**config.mk**
```make
export PLATFORM = asap7
export DESIGN_NAME = timer_unit
export DESIGN_NICKNAME = d
export VERILOG_FILES = /design/src/rtl/timer_unit.sv
export SDC_FILE = /design/constraint.sdc
export NUM_CORES = 1
export LEC_CHECK = 0
export BUFFER_PORTS_ARGS = -buffer_cell BUFx2_ASAP7_75t_R
export CAP_MARGIN = 30
export CORE_MARGIN = 1
export CORE_UTILIZATION = 45
export CORNER = BC
export CTS_BUF_LIST = BUFx8_ASAP7_75t_R BUFx16f_ASAP7_75t_R
export CTS_CLUSTER_SIZE = 40
export DETAILED_ROUTE_END_ITERATION = 10
export PLACE_DENSITY = 0.73
export RECOVER_POWER = 50
export SYNTH_ARGS = -nofsm -noshare
export SYNTH_HDL_FRONTEND = slang
export SYNTH_SLANG_ARGS = --single-unit
```
**constraint.sdc**
```tcl
# times in ps, capacitances in fF
create_clock -name clk -period 305 [get_ports clk]
set_input_delay 30.5 -clock clk [delete_from_list [all_inputs] [get_ports clk]]
set_output_delay 30.5 -clock clk [all_outputs]
set_load 0.5 [all_outputs]
```
**src/rtl/timer_unit.sv**
```systemverilog
// Memory-mapped down-counting timer with one-shot (sticky IRQ) and auto-reload (pulsed IRQ) modes.
// Optional clock prescaler for the count phase is compiled in with `define TIMER_PRESCALE_EN.
module timer_unit #(
  parameter int PRESCALE = 4
) (
  input  logic        clk,
  input  logic        reset,
  input  logic [1:0]  Addr,
  input  logic        WE,
  input  logic [31:0] Din,
  output logic [31:0] Dout,
  output logic        IRQ,
  output logic [1:0]  o_dbg_state
);

  typedef enum logic [1:0] {
    S_IDLE = 2'd0,
    S_LOAD = 2'd1,
    S_CNT  = 2'd2,
    S_INT  = 2'd3
  } state_t;

  state_t      r_state;
  state_t      w_state_next;
  logic [3:0]  r_ctrl;
  logic [31:0] r_preset;
  logic [31:0] r_count;
  logic [31:0] w_count_next;
  logic        r_irq_flag;
  logic        w_flag_set;
  logic        w_fsm_clr_en;
  logic        w_step;
  logic        w_wr_ctrl;
  logic        w_wr_preset;
  logic        w_enable;
  logic        w_auto;
  logic        w_im;

  assign w_enable    = r_ctrl[0];
  assign w_auto      = (r_ctrl[2:1] == 2'b01);
  assign w_im        = r_ctrl[3];
  assign w_wr_ctrl   = WE && (Addr == 2'd0);
  assign w_wr_preset = WE && (Addr == 2'd1);
  assign o_dbg_state = r_state;

`ifdef TIMER_PRESCALE_EN
  localparam logic [7:0] PSC_LAST = 8'(PRESCALE - 1);
  logic [7:0] r_psc;

  // Prescaler only runs in CNT, so every entry into CNT starts from 0.
  always_ff @(posedge clk) begin
    if (reset) begin
      r_psc <= 8'd0;
    end else if (r_state != S_CNT) begin
      r_psc <= 8'd0;
    end else if (r_psc == PSC_LAST) begin
      r_psc <= 8'd0;
    end else begin
      r_psc <= r_psc + 8'd1;
    end
  end

  assign w_step = (r_psc == PSC_LAST);
`else
  logic [31:0] w_unused_prescale;
  assign w_unused_prescale = 32'(PRESCALE);
  assign w_step = 1'b1;
`endif

  always_comb begin
    w_state_next = r_state;
    w_count_next = r_count;
    w_flag_set   = 1'b0;
    w_fsm_clr_en = 1'b0;
    case (r_state)
      S_IDLE: begin
        if (w_enable) w_state_next = S_LOAD;
      end
      S_LOAD: begin
        w_count_next = r_preset;
        w_state_next = S_CNT;
      end
      S_CNT: begin
        if (!w_enable) begin
          w_state_next = S_IDLE;
        end else if (w_step) begin
          if (r_count > 32'd1) begin
            w_count_next = r_count - 32'd1;
          end else begin
            w_count_next = 32'd0;
            w_state_next = S_INT;
            w_flag_set   = !w_auto;
          end
        end
      end
      S_INT: begin
        if (w_auto) begin
          w_state_next = S_LOAD;
        end else begin
          w_fsm_clr_en = 1'b1;
          w_state_next = S_IDLE;
        end
      end
      default: w_state_next = S_IDLE;
    endcase

    // Bus writes override the FSM: disabling or reprogramming freezes COUNT and parks in IDLE.
    if (w_wr_ctrl && !Din[0]) begin
      w_state_next = S_IDLE;
      w_count_next = r_count;
    end
    if (w_wr_preset) begin
      w_state_next = S_IDLE;
      w_count_next = r_count;
    end
  end

  always_ff @(posedge clk) begin
    if (reset) begin
      r_state    <= S_IDLE;
      r_ctrl     <= 4'd0;
      r_preset   <= 32'd0;
      r_count    <= 32'd0;
      r_irq_flag <= 1'b0;
    end else begin
      r_state <= w_state_next;
      r_count <= w_count_next;
      if (w_wr_ctrl) begin
        r_ctrl <= Din[3:0];
      end else if (w_fsm_clr_en) begin
        r_ctrl[0] <= 1'b0;
      end
      if (w_wr_preset) r_preset <= Din;
      if (w_wr_ctrl) begin
        r_irq_flag <= 1'b0;
      end else if (w_flag_set) begin
        r_irq_flag <= 1'b1;
      end
    end
  end

  always_comb begin
    case (Addr)
      2'd0:    Dout = {28'd0, r_ctrl};
      2'd1:    Dout = r_preset;
      2'd2:    Dout = r_count;
      default: Dout = 32'd0;
    endcase
  end

  assign IRQ = w_im & (r_irq_flag | ((r_state == S_INT) & w_auto));

endmodule

```
==> results of run 1 <==
-- Yosys cell counts, drive strengths merged --
library cell / count / area (um2)
AND2: 19 / 1.66
OAI22: 32 / 4.67
OAI21: 1 / 0.117
AND4: 22 / 2.36
NOR2: 3 / 0.262
AOI211: 8 / 1.40
AO32: 1 / 0.117
NAND2: 50 / 4.37
AOI221: 6 / 1.22
AO211: 1 / 0.233
AO21: 20 / 1.75
AOI21: 7 / 0.816
XOR2: 6 / 0.977
BUF: 49 / 4.11
XNOR2: 9 / 1.44
AO221: 18 / 2.64
OA21: 13 / 1.33
DFFHQN: 71 / 20.7
AND3: 25 / 2.19
AND5: 9 / 1.22
OR3: 7 / 0.612
INV: 54 / 2.38
OA211: 73 / 8.51
OR2: 3 / 0.262
-- cells in the final DEF, fill, tap and decap left out --
master / instances
BUFx2: 74
OA211x2: 73
DFFHQNx1: 71
INVx1: 54
NAND2x1: 50
OAI22x1: 32
AND3x1: 25
AO21x1: 20
AND2x2: 19
AO221x1: 17
AND4x1: 15
OA21x2: 13
BUFx8: 12
XNOR2x2: 9
AND5x1: 8
AOI211x1: 8
OR3x1: 7
AND4x2: 7
AOI21x1: 7
AOI221x1: 6
XOR2x2: 5
OR2x2: 3
NOR2x1: 3
BUFx3: 3
INVx3: 2
AO211x2: 1
OAI21x1: 1
AND5x2: 1
XOR2x1: 1
AO32x1: 1
AO221x2: 1
INVx2: 1
-- metrics by stage --
stage / area, um2 / util, % / total power [W] / setup slack, ps
final: 71.7 / 50.4 / 0.000932 / 59.2
after global routing: 71.7 / 50.4 / 0.000957 / 53.2
after CTS: 71.9 / 50.5 / 0.000935 / 65.7
after detailed placement: 69.6 / 48.9 / 0.000628 / 60.3
after global placement: 69.6 / 48.9 / 0.000626 / 63.8
after floorplan: 65.4 / - / 0.000602 / 86.1
-- kinds of logic (layout without fill, tap and decap cells) --
| group | count (synthesis) | after routing | share of synthesized area (%) |
|---|---|---|---|
| AND/OR/NAND/NOR | 138 | 138 | 19.8 |
| XOR/XNOR | 15 | 15 | 3.70 |
| AO/OA/AOI/OAI | 180 | 180 | 34.9 |
| buffers and inverters | 103 | 146 | 9.93 |
| flip-flops | 71 | 71 | 31.7 |
-- sequential cells by signal, indices dropped and copies added, names as in the netlist --
| register | flops |
|---|---|
| r_count | 32 |
| r_preset | 32 |
| r_ctrl | 4 |
| o_dbg_state | 2 |
| r_irq_flag | 1 |
-- path summary, 6_finish.rpt --
check / cells past startpoint / startpoint / slack (ps) / endpoint
setup / recovery: 6 / Addr[0] / 59 / r_preset[6]
setup reg to reg: 5 / r_count[17] / 60 / r_count[0]
hold reg to reg: 2 / r_irq_flag / 52 / r_irq_flag
hold / removal: 2 / Din[10] / 9 / r_preset[10]
-- layout make-up --
cell class | count | area share [%]
Multi-Input combinational cell | 333 | 53.2
Sequential cell | 71 | 28.9
Timing Repair Buffer | 77 | 7.88
Tap cell | 88 | 3.58
Inverter | 54 | 3.29
Clock buffer | 12 | 2.93
Clock inverter | 3 | 0.284
-- power breakdown --
group	total (W)	leakage, nW	internal (W)	switching, W
clock	0.000313	1.96	0.000181	0.000131
sequential	0.000393	11.6	0.000372	0.0000211
combinational	0.000226	32.6	0.000122	0.000105
-- layer usage --
layer | wire length [um] | vias up
M7 | 0 | -
M5 | 35 | 0
M4 | 119 | 43
M2 | 569 | 2736
M1 | - | 1944
M3 | 662 | 264
M6 | 0 | 0
==> impl_metrics.py, run 1 <==
metrics = {
    "sta": {
        "timing.hold.ws_ps": 9.38,
        "grt_setup_unrepaired": "no",
        "tightest_slew_ps": 177,
        "slew_headroom_pct": 44.7,
        "slew_violations": 0,
        "fin_tns_setup_ps": 0,
        "finClkSkew_ps": 2.82,
        "final.period_utilization_pct": 80.6,
        "max_freq_mhz": 4070,
        "fin_crit_ps": 246,
        "setup_viol": 0,
        "hold_viol_final": 0,
    },
    "drt": {
        "drt_iter0_drc": 158,
        "routed-via-count": 4987,
        "ant_nets": 0,
        "drc": 0,
        "finalWirelength_um": 1390,
        "routedWlPerCell_um": 2.17,
        "vias_per_cell": 7.82,
        "first_pass_iters": 3,
    },
    "status": {
        "status": "complete, no violations",
    },
    "floorplanning": {
        "die_w_um": 14.1,
        "core.rowCount": 44,
        "die_h_um": 14.1,
        "die_area_um2": 197,
        "core_area_um2": 142,
        "start_util_pct": 45.9,
        "pin_count": 72,
    },
    "flow_run": {
        "drv_cap": 0,
    },
    "worst_setup_path": {
        "crit_path_end_kind": "register",
        "worstPathArrival_ps": 278,
        "crit_fanout": 28,
        "cpMostUsedCell": "BUFx2",
        "cp_top_family": "buffers and inverters",
        "crit_required_ps": 337,
        "cp_cell_sequence": "BUFx2 -> INVx1 -> OR3x1 -> BUFx2 -> NAND2x1 -> OA211x2",
        "cpPeakStageDelay_ps": 80,
        "slowest_stage": "OR3x1",
        "crit_type": "primary input to register",
        "crit_path_start_kind": "primary input",
        "path_buf_inv": 3,
    },
    "grt": {
        "use_m3_pct": 17.2,
        "m2_usage_pct": 20.3,
        "grt_max_degree": 67,
        "gr-total-overflow": 0,
        "busiest_layer": "M2",
        "grt_pass1_wl_um": 2260,
        "grt_use_total_pct": 8.80,
        "first_global_vias": 4690,
        "grt_use_m4_pct": 3.70,
    },
    "clock_tree": {
        "cts_tree": "built",
        "htreeDepth": 3,
        "cts_setup_buffers": 0,
        "clock_path_buffers": 2,
        "cts_root_buffer": "BUFx8",
        "holdBufCountCts": 0,
        "clk_pin_slew_ps": 13,
        "clock_latency_ps": 41,
        "cts.sinks": 71,
        "ctsResizeCount": 0,
        "cts_buffers": 9,
    },
    "place": {
        "dp_hpwl_um": 948,
        "dp.cells": 623,
        "globalplace.congestion": 0.548,
        "portBuffers": 71,
    },
    "synth": {
        "synth_area_um2": 65.4,
        "netlist_instances": 507,
        "synth_seq_cells": 71,
        "yosys_warnings": 1,
        "synthesis.nets": 544,
        "ys_types": 32,
        "ys_seq_area_share_pct": 31.7,
        "syn_avg_cell_area_um2": 0.129,
    },
    "layout": {
        "drive_above_1_share_pct": 40.7,
        "layout.cells.non_filler": 638,
        "antenna_cells": 0,
        "area_growth_syn_to_layout_pct": 9.77,
        "fillers": 761,
        "seq_area_um2": 20.7,
        "multi_input_area_um2": 38.2,
        "fin_nets": 583,
    },
    "power": {
        "leakage_nw": 46.2,
        "power_density_nw_per_um2": 13000,
        "ir_drop_v": 0.00354,
    },
    "min_path": {
        "min_path_type": "primary input to register",
    },
}
(Power assumes the default switching activity.)
==> inputs of run 2 (changes only) <==
Clock period 305 ps to 251 ps, I/O delays scaled along.
==> impl_metrics.py, run 2 (synthesis gave the netlist of run 1 again) <==
metrics = {
    "status": {
        "status": "complete, no violations",
    },
    "grt": {
        "grt_max_degree": 46,
        "first_global_vias": 4699,
        "gr-total-overflow": 0,
        "grt_pass1_wl_um": 2230,
        "grt_use_total_pct": 8.80,
    },
    "clock_tree": {
        "ctsResizeCount": 0,
        "htreeDepth": 3,
        "cts_setup_buffers": 0,
        "cts_root_buffer": "BUFx8",
        "cts_tree": "built",
        "clock_path_buffers": 2,
        "cts.sinks": 71,
        "clock_latency_ps": 41,
        "holdBufCountCts": 0,
        "cts_buffers": 9,
        "clk_pin_slew_ps": 12,
    },
    "floorplanning": {
        "pin_count": 72,
        "die_w_um": 14.1,
        "core_area_um2": 142,
        "die_area_um2": 197,
        "core.rowCount": 44,
        "start_util_pct": 45.9,
        "die_h_um": 14.1,
    },
    "power": {
        "power.total_w": 0.00113,
        "power_density_nw_per_um2": 15200,
        "leakage_nw": 50.2,
        "ir_drop_v": 0.00358,
    },
    "drt": {
        "first_pass_iters": 4,
        "vias_per_cell": 7.70,
        "routed-via-count": 5135,
        "finalWirelength_um": 1400,
        "routedWlPerCell_um": 2.09,
        "drt_iter0_drc": 196,
        "drc": 0,
        "ant_nets": 0,
    },
    "layout": {
        "fin_nets": 611,
        "final_common_cell": "BUFx2",
        "fillers": 749,
        "multi_input_area_um2": 38.2,
        "antenna_cells": 0,
        "seq_area_um2": 20.7,
        "final_cell_mix": "BUFx2, OA211x2, DFFHQNx1",
        "drive_above_1_share_pct": 43.4,
        "area_growth_syn_to_layout_pct": 13.6,
        "final_util_pct": 52.1,
        "largestRegisters": "r_count (32), r_preset (32), r_ctrl (4)",
    },
    "sta": {
        "hold_viol_final": 0,
        "slew_violations": 0,
        "max_freq_mhz": 4270,
        "slew_headroom_pct": 56.1,
        "grt_setup_unrepaired": "no",
        "setup_viol": 0,
        "finClkSkew_ps": 2.25,
        "tightest_slew_ps": 140,
        "fin_tns_setup_ps": 0,
        "final.period_utilization_pct": 93.3,
        "fin_crit_ps": 234,
    },
    "min_path": {
        "min_path_type": "primary input to register",
    },
    "worst_setup_path": {
        "crit_fanout": 19,
        "slowest_stage": "DFFHQNx1",
        "worstPathArrival_ps": 274,
        "cp_top_family": "compound AO/OA/AOI/OAI gates",
        "cp_cell_sequence": "AND4x1 -> AND4x1 -> AOI21x1 -> AO221x2 -> OA211x2",
        "crit_path_end_kind": "register",
        "crit_path_start_kind": "register",
        "cpMostUsedCell": "AND4x1",
        "cpPeakStageDelay_ps": 49,
        "crit_type": "register to register",
        "crit_required_ps": 291,
        "path_buf_inv": 0,
    },
    "flow_run": {
        "drv_cap": 0,
    },
    "place": {
        "portBuffers": 71,
        "dp_hpwl_um": 1000,
        "globalplace.congestion": 0.551,
    },
}
## run 2: cell count changes in the layout (fill, tap and decap cells not counted)
cell    change
INVx1       +2
BUFx2       +1
BUFx3      +25
INVx5       +1
INVx3       -1
BUFx8       -1
BUFx6f      +2
## run 2: final timing paths
path | startpoint | endpoint | slack [ps] | cells past startpoint
worst max-delay path | r_count[7] | r_count[0] | 17 | 5
worst min-delay path | Din[11] | r_preset[11] | 4 | 2
worst max register to register | r_count[7] | r_count[0] | 17 | 5
worst min register to register | r_irq_flag | r_irq_flag | 53 | 2
## run 2: power by group
group | switching, W | internal, W | total (W)
Clock | 0.000163 | 0.000205 | 0.000368
Combinational | 0.000134 | 0.000155 | 0.000289
Sequential | 0.0000202 | 0.000452 | 0.000472
## run 2: final cells by class
type	instances	share of cell area, %
multi-input combinational	333	51.4
sequential	71	27.9
timing repair buffer	105	11.1
tap	88	3.46
inverter	54	3.20
clock buffer	11	2.59
clock inverter	5	0.412
## run 2: through the flow
stage / worst slack [ps] / std cells / cell area [um2] / hold slack (ps)
2_1_floorplan: 32.1 / 507 / 65.4 / 36.2
3_3_place_gp: 18.4 / 651 / 72.2 / 47.5
3_5_place_dp: 17.0 / 651 / 72.2 / 47.6
4_1_cts: 24.3 / 667 / 74.4 / 2.55
5_1_grt: 14.2 / 667 / 74.2 / 1.71
6_report: 16.7 / 667 / 74.2 / 4.13
## run 2: per-layer routing
layer	wire (um)	track usage [%]
M6	0	0
M4	150	3.72
M7	0	0
M5	38	2.09
M2	545	20.3
M3	660	16.8
==> inputs of run 3 (changes only) <==
Settings changed: ABC_AREA set to 1, PLACE_DENSITY 0.73 to 0.72.
==> impl_metrics.py, run 3 <==
metrics = {
    "sta": {
        "fin_crit_ps": 214,
        "slew_headroom_pct": 65.8,
        "tightest_slew_ps": 109,
        "slew_violations": 0,
        "max_freq_mhz": 4680,
        "timing.hold.ws_ps": 1.88,
        "setup_viol": 0,
        "final.period_utilization_pct": 85.2,
        "hold_viol_final": 0,
        "grt_setup_unrepaired": "no",
        "finClkSkew_ps": 2.51,
        "fin_tns_setup_ps": 0,
    },
    "synth": {
        "async_reset_ff_share_pct": 0,
        "synth_common_cells": "OA21x2, INVx1, DFFHQNx1",
        "ys_seq_area_share_pct": 29.8,
        "yosysMostFrequentCell": "OA21x2",
        "yosys.area.top_type": "DFFHQNx1",
        "ys.flop_type": "DFFHQNx1",
        "synth_area_um2": 69.5,
        "synth_seq_cells": 71,
        "yosys_warnings": 1,
        "synth_area_leaders": "DFFHQNx1, OA21x2, NAND2x1",
        "syn_avg_cell_area_um2": 0.120,
        "synthesis.nets": 618,
        "netlist_instances": 581,
        "ys_types": 29,
        "synth.top_cell.area_share_pct": 29.8,
    },
    "clock_tree": {
        "cts_tree": "built",
        "ctsResizeCount": 0,
        "clk_pin_slew_ps": 12,
        "cts_setup_buffers": 0,
        "cts.sinks": 71,
        "clock_latency_ps": 42,
        "clock_path_buffers": 2,
        "cts_root_buffer": "BUFx8",
        "htreeDepth": 3,
        "cts_buffers": 9,
    },
    "drt": {
        "wl_m3_um": 704,
        "wl_m4_um": 101,
        "routedWlPerCell_um": 1.88,
        "wl_m2_um": 589,
        "ant_nets": 0,
        "drt_iter0_drc": 38,
        "drc": 0,
        "vias_per_cell": 6.69,
        "routed-via-count": 5115,
        "finalWirelength_um": 1440,
        "first_pass_iters": 3,
    },
    "place": {
        "portBuffers": 71,
        "dp_hpwl_um": 1020,
        "globalplace.congestion": 0.542,
        "dp.cells": 718,
    },
    "grt": {
        "grt_max_degree": 38,
        "grt_pass1_wl_um": 2360,
        "gr-total-overflow": 0,
        "grt_use_total_pct": 8.71,
        "first_global_vias": 5110,
    },
    "layout": {
        "final_cell_mix": "OA21x2, BUFx2, INVx1",
        "layout.cells.non_filler": 765,
        "drive_above_1_share_pct": 43.3,
        "seq_area_um2": 20.7,
        "fillers": 838,
        "multi_input_area_um2": 42.3,
        "fin_nets": 707,
        "largestRegisters": "r_count (32), r_preset (32), r_ctrl (4)",
        "antenna_cells": 0,
        "area_growth_syn_to_layout_pct": 14.6,
    },
    "worst_setup_path": {
        "crit_path_start_kind": "register",
        "crit_type": "register to register",
        "r2r_slack_ps": 37,
        "worstPathArrival_ps": 247,
        "crit_fanout": 32,
        "crit_required_ps": 284,
        "crit_path_end_kind": "register",
    },
    "status": {
        "status": "complete, no violations",
    },
    "power": {
        "power_density_nw_per_um2": 14800,
        "power.total_w": 0.00117,
        "pwr-share-comb_pct": 30.2,
        "switchingPower_w": 0.000368,
        "leakage_nw": 54.0,
        "p_int_w": 0.000807,
        "pwr-share-seq_pct": 40.1,
        "swShare_pct": 31.3,
        "ir_drop_v": 0.00409,
        "p_clk_share_pct": 29.6,
    },
    "floorplanning": {
        "core.rowCount": 45,
        "die_h_um": 14.4,
        "die_area_um2": 208,
        "pin_count": 72,
        "start_util_pct": 46.2,
        "core_area_um2": 150,
        "die_w_um": 14.4,
    },
    "min_path": {
        "min_path_type": "primary input to register",
    },
    "flow_run": {
        "drv_cap": 0,
    },
}
run 3: power groups by stage:
stage	Sequential, W	Combinational, W	Clock, W
after global routing	0.000473	0.000371	0.000364
after floorplan	0.000482	0.000301	0
final	0.000472	0.000355	0.000348
after global placement	0.000484	0.000340	0
after CTS	0.000472	0.000356	0.000351
after detailed placement	0.000485	0.000344	0
run 3: area by class of cell:
| type | instances | area share, % |
|---|---|---|
| clock buffers | 10 | 2.20 |
| clock inverters | 6 | 0.421 |
| inverters | 84 | 4.73 |
| multi-input cells | 394 | 53.1 |
| flip-flops and latches | 71 | 26.0 |
| well taps | 90 | 3.30 |
| repair buffers | 110 | 10.2 |
run 3: metrics by stage:
step / cell area [um2] / setup slack, ps / util [%]
detailed placement: 75.3 / 34.2 / 50.2
global placement: 75.3 / 40.0 / 50.2
global route: 79.6 / 28.2 / 53.0
floorplan: 69.5 / 55.3 / -
CTS: 79.7 / 44.1 / 53.0
finish: 79.6 / 37.2 / 53.0
run 3: logic make-up after synthesis:
logic type | count (synthesis) | share of synthesized area, %
buffers and inverters | 116 | 9.32
DFF | 71 | 29.8
xor gates and xnor gates | 18 | 4.16
and+or+nand+nor | 146 | 21.1
AOI/OAI and AO/OA | 230 | 35.6
run 3: worst max-delay path, cell delays in order, from the launching register on:
cell and delay, ps:
DFFHQNx1 40, INVx1 20, NOR2x2 12, INVx2 10, OA21x2 21, NOR2x2 22
INVx3 34, AO21x1 28, AOI21x1 10
run 3: path summary, 6_finish.rpt:
path | startpoint | to | depth (start not counted)
worst max register to register | o_dbg_state[0] | r_count[12] | 8
worst min-delay path | Din[0] | r_preset[0] | 2
worst min register to register | r_irq_flag | r_irq_flag | 2
worst max-delay path | o_dbg_state[0] | r_count[12] | 8
run 3: timing repair:
| action | in CTS | in global routing |
|---|---|---|
| hold buffers | 31 | 0 |
| setup endpoints to repair | 0 | 0 |
| endpoints found under the hold margin | 34 | 0 |
run 3: metal layers:
metal | share of wire (%) | vias to the layer above | track usage (%)
M6 | 0 | 0 | 0
M3 | 49 | 231 | 17.9
M1 | - | 2092 | -
M4 | 7.0 | 51 | 3.16
M7 | 0 | - | 0
M2 | 41 | 2741 | 19.0
M5 | 2.8 | 0 | 2.21
